### src/rtl/payload_engine_sched.sv
// Purpose: per-packet sequencer for a bank of regex match engines. It gates byte intake, clears, enables and flushes the engines, then reports the IDs of matching engines.
// Latency: DRAIN_CYC flush cycles after the last byte, one snapshot cycle, then the first record. Records follow at one per 2 cycles at best.
// Backpressure: s_ready is low outside IDLE/SCAN. Records hold stable while m_valid=1 and m_ready=0, and the engines stay frozen during that stall.
module payload_engine_sched #(
    parameter int NUM_ENG   = 16,
    parameter int ID_W      = 4,
    parameter int DRAIN_CYC = 2,
    parameter int PKT_W     = 16
) (
    input  logic               clk,
    input  logic               rst,
    input  logic               s_valid,
    input  logic               s_last,
    output logic               s_ready,
    output logic               eng_sod,
    output logic               eng_en,
    output logic               eng_flush,
    input  logic [NUM_ENG-1:0] eng_match,
    output logic               m_valid,
    input  logic               m_ready,
    output logic [ID_W-1:0]    m_id,
    output logic               m_none,
    output logic               m_last,
    output logic [PKT_W-1:0]   m_pkt,
    output logic               busy
);

    localparam logic [2:0] ST_CLEAR  = 3'd0;
    localparam logic [2:0] ST_IDLE   = 3'd1;
    localparam logic [2:0] ST_SCAN   = 3'd2;
    localparam logic [2:0] ST_DRAIN  = 3'd3;
    localparam logic [2:0] ST_REPORT = 3'd4;

    localparam int              CNT_W      = (DRAIN_CYC > 1) ? $clog2(DRAIN_CYC) : 1;
    localparam logic [CNT_W-1:0] DRAIN_LOAD = CNT_W'(DRAIN_CYC - 1);

    logic [2:0]         state;
    logic [CNT_W-1:0]   drain_cnt;
    logic [PKT_W-1:0]   pkt_cnt;
    logic [NUM_ENG-1:0] snap;
    logic [NUM_ENG-1:0] snap_minus1;
    logic [ID_W-1:0]    low_id;
    logic               snap_zero;
    logic               one_left;
    logic               accept;

    // The engines advance only on accepted bytes while scanning. During the flush they run freely to push the last byte through their state registers.
    assign s_ready   = (state == ST_IDLE) || (state == ST_SCAN);
    assign eng_sod   = (state == ST_CLEAR);
    assign eng_flush = (state == ST_DRAIN);
    assign eng_en    = s_ready ? s_valid : (state == ST_DRAIN);
    assign busy      = (state != ST_IDLE);
    assign accept    = s_valid & s_ready;

    // Clearing the lowest set bit of the snapshot retires the engine that was just reported.
    assign snap_minus1 = snap - NUM_ENG'(1);
    assign snap_zero   = (snap == '0);
    assign one_left    = !snap_zero && ((snap & snap_minus1) == '0);

    // Priority encoder: finds the lowest-numbered engine still pending in the snapshot.
    always_comb begin
        low_id = '0;
        for (int i = NUM_ENG - 1; i >= 0; i--) begin
            if (snap[i]) begin
                low_id = ID_W'(i);
            end
        end
    end

    // Packet sequencer: handles scan, flush, snapshot and the serialised report of matching engines.
    always_ff @(posedge clk) begin
        if (rst) begin
            state     <= ST_CLEAR;
            drain_cnt <= '0;
            pkt_cnt   <= '0;
            snap      <= '0;
            m_valid   <= 1'b0;
            m_id      <= '0;
            m_none    <= 1'b0;
            m_last    <= 1'b0;
            m_pkt     <= '0;
        end else begin
            case (state)
                ST_CLEAR: begin
                    state <= ST_IDLE;
                end
                ST_IDLE, ST_SCAN: begin
                    if (accept) begin
                        if (s_last) begin
                            state     <= ST_DRAIN;
                            drain_cnt <= DRAIN_LOAD;
                            m_pkt     <= pkt_cnt;
                            pkt_cnt   <= pkt_cnt + PKT_W'(1);
                        end else begin
                            state <= ST_SCAN;
                        end
                    end
                end
                ST_DRAIN: begin
                    if (drain_cnt == '0) begin
                        snap  <= eng_match;
                        state <= ST_REPORT;
                    end else begin
                        drain_cnt <= drain_cnt - CNT_W'(1);
                    end
                end
                ST_REPORT: begin
                    if (!m_valid) begin
                        // Present the next record. An empty snapshot yields a single "no match" record.
                        m_valid <= 1'b1;
                        m_none  <= snap_zero;
                        m_id    <= snap_zero ? '0 : low_id;
                        m_last  <= snap_zero || one_left;
                    end else if (m_ready) begin
                        m_valid <= 1'b0;
                        snap    <= snap & snap_minus1;
                        if (m_last) begin
                            state <= ST_CLEAR;
                        end
                    end
                end
                default: begin
                    state <= ST_CLEAR;
                end
            endcase
        end
    end

endmodule

### config.mk
export PLATFORM = asap7
export DESIGN_NAME = payload_engine_sched
export DESIGN_NICKNAME = d
export VERILOG_FILES = /design/src/rtl/payload_engine_sched.sv
export SDC_FILE = /design/constraint.sdc
export NUM_CORES = 1
export LEC_CHECK = 0
export BUFFER_PORTS_ARGS = -buffer_cell BUFx4_ASAP7_75t_R
export CELL_PAD_IN_SITES_DETAIL_PLACEMENT = 0
export CELL_PAD_IN_SITES_GLOBAL_PLACEMENT = 1
export CORE_MARGIN = 1
export CORE_UTILIZATION = 45
export CORNER = TC
export CTS_CLUSTER_SIZE = 30
export DETAILED_ROUTE_END_ITERATION = 10
export GPL_TIMING_DRIVEN = 0
export PLACE_DENSITY_LB_ADDON = 0.1
export SYNTH_ARGS = -nofsm -noshare
export SYNTH_HDL_FRONTEND = slang
export SYNTH_SLANG_ARGS = --single-unit
### constraint.sdc
# times in ps, capacitances in fF
create_clock -name clk -period 550 [get_ports clk]
set_clock_uncertainty 10 [all_clocks]
set_input_delay 55 -clock clk [delete_from_list [all_inputs] [get_ports clk]]
set_output_delay 55 -clock clk [all_outputs]
set_load 2 [all_outputs]
==> impl_metrics.py, run 1 <==
metrics = {
    "status": {
        "status": "complete, no violations",
    },
    "clocking": {
        "root_buffer": "BUFx2",
        "cts_buffers": 9,
        "htreeDepth": 3,
        "cts_sinks": 59,
        "clock_path_buffers": 2,
        "cts.clk_slew.worst_paths_ps": 31,
        "worstSkewPairLatency_ps": 63,
        "post_cts_resize_count": 0,
        "cts_setup_buffers": 0,
        "postCtsHoldBufs": 0,
        "cts_tree": "done",
    },
    "finish": {
        "antenna_cells": 0,
        "area_growth_pct": 21.0,
        "seq_area_sq_um": 17.2,
        "nets": 429,
        "utilization_pct": 55.9,
        "multiInputGateArea_sq_um": 23.2,
        "nFillCells": 540,
        "drive_gt1_share_pct": 40.5,
    },
    "logic_synthesis": {
        "synth_flop_cell": "DFFHQNx1",
        "synth_seq_cells": 59,
        "ys_types": 29,
        "synth_seq_area_share_pct": 39.0,
        "netlist_area_sq_um": 44.1,
        "syn-instance-count": 349,
        "async_flop_share_pct": 0,
        "netlist_top_cells_count": "59 x DFFHQNx1, 47 x INVx1, 33 x NAND2x1",
        "synth_top_cells_by_area": "DFFHQNx1 39%, OA211x2 7.4%, NAND2x1 6.5%, INVx1 4.7%, AND2x2 4.6%",
        "yosys_warnings": 1,
        "yosys.cell_count.top_type": "DFFHQNx1",
        "synth_top_area_share_pct": 39.0,
        "postSynthNetCount": 370,
        "yosysTopAreaCell": "DFFHQNx1",
        "avgSynthCellArea_sq_um": 0.126,
    },
    "sta": {
        "hold_viol_final": 0,
        "tightest_slew_ps": 68.0,
        "rsz0062_at_grt": "no",
        "slew_headroom_pct": 78.7,
        "max_freq_mhz": 2620,
        "setup_tns_ps": 0,
        "period_minus_slack_ps": 381,
        "period_share_pct": 69.3,
        "slew_violations": 0,
        "setup_viol": 0,
    },
    "grt": {
        "grt_pass1_wl_um": 1420,
        "grt_usage_pct": 7.98,
        "grt_busiest_layer": "M3",
        "grt-ovfl-total": 0,
        "m4_usage_pct": 2.60,
        "m3_usage_pct": 16.9,
        "grt_max_degree": 11,
        "grt_pass1_vias": 3061,
        "m2_usage_pct": 16.5,
    },
    "route": {
        "drc": 0,
        "drt-initial-drc-count": 98,
        "postRouteAntennaNets": 0,
        "wl_um": 882,
        "wl_per_cell_um": 1.82,
        "viasPerCell": 6.64,
        "routed-via-count": 3214,
        "dr.pass1.iters": 2,
    },
    "floorplanning": {
        "initial_core_util_pct": 46.2,
        "die_h_um": 11.9,
        "num_rows": 36,
        "dieArea_sq_um": 142,
        "die_x_um": 11.9,
        "core_area_sq_um": 95.5,
        "num_io_pins": 49,
    },
    "power_and_ir_drop": {
        "max-vdd-ir-drop_mv": 2.71,
        "powerDensity_nw_per_um2": 9220,
        "power.leakage_nw": 54.3,
        "p_total_uw": 492,
    },
    "setup_path": {
        "critPathRequiredTime_ps": 589,
        "critical_path_class": "reg2reg",
        "start_kind": "flop",
        "end_kind": "flop",
        "crit_fanout": 7,
        "crit_arrival_ps": 421,
    },
    "placed_design": {
        "dp_hpwl_um": 647,
        "io_buffer_count": 48,
        "gp_congestion": 0.511,
    },
    "flow_run": {
        "max-cap-violations": 0,
    },
    "min_path": {
        "hold_path_class": "in2reg",
    },
}
## path summary, 6_finish.rpt
check | startpoint | end | slack (ps) | cells past startpoint
worst min register to register | m_id[1] | m_id[1] | 55 | 2
worst max register to register | state[1] | pkt_cnt[15] | 169 | 6
worst max-delay path | state[1] | pkt_cnt[15] | 169 | 6
worst min-delay path | eng_match[14] | snap[14] | 7 | 3
## layout make-up
| type | instances | share of cell area, % |
|---|---|---|
| Sequential cell | 59 | 32.2 |
| Buffer | 21 | 3.00 |
| Inverter | 48 | 3.96 |
| Tap cell | 72 | 3.93 |
| Clock buffer | 15 | 4.23 |
| Multi-Input combinational cell | 221 | 43.5 |
| Timing Repair Buffer | 48 | 9.18 |
## stage by stage
| stage | hold WS, ps | instance area (sq um) | setup slack [ps] | cells |
|---|---|---|---|---|
| 3_3_place_gp | 56.7 | 51.1 | 174 | 469 |
| 6_report | 6.67 | 53.4 | 169 | 484 |
| 3_5_place_dp | 56.3 | 51.1 | 171 | 469 |
| 5_1_grt | 2.15 | 53.4 | 157 | 484 |
| 4_1_cts | 4.55 | 53.4 | 168 | 484 |
| 2_1_floorplan | 50.1 | 44.1 | 188 | 349 |
## sequential cells by signal, indices dropped and copies added (netlist names)
| signal | flops |
|---|---|
| m_none | 1 |
| snap | 16 |
| m_valid | 1 |
| m_id | 4 |
| drain_cnt | 1 |
| m_pkt | 16 |
| state | 3 |
| pkt_cnt | 16 |
| m_last | 1 |
## power breakdown
part           internal [mW]  total [mW]  leakage [nW]  switching [mW]
sequential             0.158       0.169          13.0          0.0116
clock                 0.0782       0.126          3.10          0.0481
combinational         0.0976       0.196          38.2          0.0988
## kinds of logic (layout without fill, tap and decap cells)
| kind of cell | count (synthesis) | after routing | share of synthesized area [%] |
|---|---|---|---|
| buffers and inverters | 69 | 132 | 8.43 |
| xor gates and xnor gates | 12 | 12 | 4.40 |
| AOI/OAI and AO/OA | 96 | 96 | 24.8 |
| DFF | 59 | 59 | 39.0 |
| and+or+nand+nor | 109 | 109 | 22.2 |
| adders and majority gates | 4 | 4 | 1.19 |
## per-layer routing
layer,wire length [um],vias to the layer above
M3,440,140
M7,0,-
M6,0,0
M2,341,1712
M5,33,0
M4,66,39
M1,-,1323
## cell usage in the layout, fill, tap and decap left out, types with 13 or more instances in the layout
cell type	instances
INVx1	47
OAI21x1	13
AND3x1	20
DFFHQNx1	59
AO21x1	18
BUFx4	48
NAND2x1	33
AND2x2	23
OA211x2	28
BUFx2	29
## critical path, stage by stage, from the launching register on
cell and delay, ps:
DFFHQNx1 79, XNOR2x1 33, OR5x1 64, OR5x1 72, OR5x1 56, XOR2x2 36, AND2x2 19
Note: power is estimated with default switching activity, not from simulation.
==> run 2: changes to the inputs <==
==> constraint.sdc (replaced) <==
# times in ps, capacitances in fF
create_clock -name clk -period 400 [get_ports clk]
set_clock_uncertainty 10 [all_clocks]
set_input_delay 40 -clock clk [delete_from_list [all_inputs] [get_ports clk]]
set_output_delay 40 -clock clk [all_outputs]
set_load 2 [all_outputs]
==> run 2 against run 1 <==
  * Combinational power is 38% higher
  * Critical path type unchanged
  * Largest power group unchanged
  * Critical path depth stayed put
  * Final area is 0.55% higher
  * Via count is 0.90% higher
  * Sequential share of layout area is 0.18 points lower
  * Register-to-register slack worse by 150 ps
==> impl_metrics.py, run 2 (synthesis results as in run 1) <==
metrics = {
    "status": {
        "status": "complete, no violations",
    },
    "clocking": {
        "cts_tree": "done",
        "post_cts_resize_count": 0,
        "cts.clk_slew.worst_paths_ps": 33,
        "root_buffer": "BUFx2",
        "cts_buffers": 9,
        "clock_path_buffers": 2,
        "cts_sinks": 59,
        "worstSkewPairLatency_ps": 62,
        "htreeDepth": 3,
    },
    "floorplanning": {
        "die_x_um": 11.9,
        "die_h_um": 11.9,
        "num_io_pins": 49,
        "core_area_sq_um": 95.5,
        "dieArea_sq_um": 142,
        "num_rows": 36,
        "initial_core_util_pct": 46.2,
    },
    "finish": {
        "area_growth_pct": 21.6,
        "most-common-layout-cells": "59 x DFFHQNx1, 48 x BUFx4, 47 x INVx1, 33 x BUFx2, 33 x NAND2x1",
        "utilization_pct": 56.2,
        "antenna_cells": 0,
        "drive_gt1_share_pct": 41.1,
        "multiInputGateArea_sq_um": 23.2,
        "nFillCells": 539,
        "seq_area_sq_um": 17.2,
        "nets": 433,
        "largestRegisters": "m_pkt: 16 flops, pkt_cnt: 16 flops, snap: 16 flops",
        "final_common_cell": "DFFHQNx1",
    },
    "min_path": {
        "hold_path_end": "snap[0]",
        "hold_path_class": "in2reg",
        "hold_depth": 3,
        "hp-start": "eng_match[0]",
    },
    "power_and_ir_drop": {
        "max-vdd-ir-drop_mv": 3.74,
        "power.leakage_nw": 54.6,
        "powerDensity_nw_per_um2": 12600,
        "p_total_uw": 677,
    },
    "grt": {
        "grt_pass1_vias": 3084,
        "grt_max_degree": 11,
        "grt_pass1_wl_um": 1420,
        "grt_usage_pct": 7.99,
        "grt-ovfl-total": 0,
    },
    "placed_design": {
        "io_buffer_count": 48,
        "dp_hpwl_um": 647,
        "gp_congestion": 0.511,
    },
    "setup_path": {
        "worstReg2RegStart": "state[1]",
        "crit_arrival_ps": 420,
        "start_kind": "flop",
        "crit_chain": "XNOR2x1, OR5x1, OR5x1, OR5x1, XOR2x2, AND2x2",
        "cp_slowest_cell": "DFFHQNx1",
        "r2r-end": "pkt_cnt[15]",
        "r2r_setup_slack_ps": 19,
        "crit_fanout": 7,
        "critical_path_class": "reg2reg",
        "worstRegToRegCells": 6,
        "end_kind": "flop",
        "critPathRequiredTime_ps": 439,
        "cpPeakStageDelay_ps": 79,
        "cpMostUsedCell": "OR5x1",
    },
    "sta": {
        "slew_violations": 0,
        "period_share_pct": 95.3,
        "slew_headroom_pct": 78.5,
        "tightest_slew_ps": 68.7,
        "hold_viol_final": 0,
        "setup_viol": 0,
        "rsz0062_at_grt": "no",
        "max_freq_mhz": 2620,
        "period_minus_slack_ps": 381,
        "setup_tns_ps": 0,
    },
    "route": {
        "postRouteAntennaNets": 0,
        "drt-initial-drc-count": 103,
        "routed-via-count": 3243,
        "drc": 0,
        "dr.pass1.iters": 3,
        "wl_per_cell_um": 1.80,
        "wl_um": 878,
        "viasPerCell": 6.65,
    },
    "flow_run": {
        "max-cap-violations": 0,
    },
}
-- run 2: cell types whose count changed in the layout (fill, tap and decap cells not counted), sizes merged --
cell and change:
BUF +4
-- run 2: how the worst max path moves through the flow --
stage                        start          end  slack (ps)  cells after the start
after global routing      state[1]  pkt_cnt[15]           7                      6
final                     state[1]  pkt_cnt[15]          19                      6
after CTS                 state[1]  pkt_cnt[15]          18                      6
after floorplan           state[1]  pkt_cnt[15]          38                      6
after global placement    state[1]  pkt_cnt[15]          24                      6
after detailed placement  state[1]  pkt_cnt[15]          21                      6
-- run 2: final cells by class --
class	instances	area share, %
multi-input combinational	221	43.2
timing repair buffer	52	9.67
clock buffer	15	4.21
tap	72	3.91
inverter	48	3.94
sequential	59	32.1
buffer	21	2.99
-- run 2: timing repair --
action                     4_1_cts  5_1_grt
hold endpoints to repair         4        0
setup endpoints to repair        0        0
setup buffers                    0        0
hold buffers                     4        0
-- run 2: worst max-delay path, delay by kind of cell, from the launching register on --
family | cells | cell delay, ps
flip-flops | 1 | 79
XOR/XNOR | 2 | 69
AND/OR/NAND/NOR | 4 | 210
-- run 2: metrics by stage --
step,area (sq um),setup WS (ps),hold slack (ps),instances
6_report,53.7,19.0,6.21,488
5_1_grt,53.7,7.07,0.972,488
4_1_cts,53.7,17.5,4.75,488
3_5_place_dp,51.1,21.2,56.3,469
3_3_place_gp,51.1,23.8,56.7,469
2_1_floorplan,44.1,37.6,35.1,349
-- run 2: report_power, final --
group / switching, mW / internal, mW
clock: 0.0661 / 0.108
sequential: 0.0158 / 0.217
combinational: 0.136 / 0.135
total: 0.218 / 0.459
-- run 2: per-layer routing --
layer,part of all wire (%),GRT usage (%),routed length [um]
M2,38,16.5,335
M3,50,16.9,440
M4,7.9,2.72,69
M5,3.8,2.79,33
M6,0,0,0
M7,0,0,0
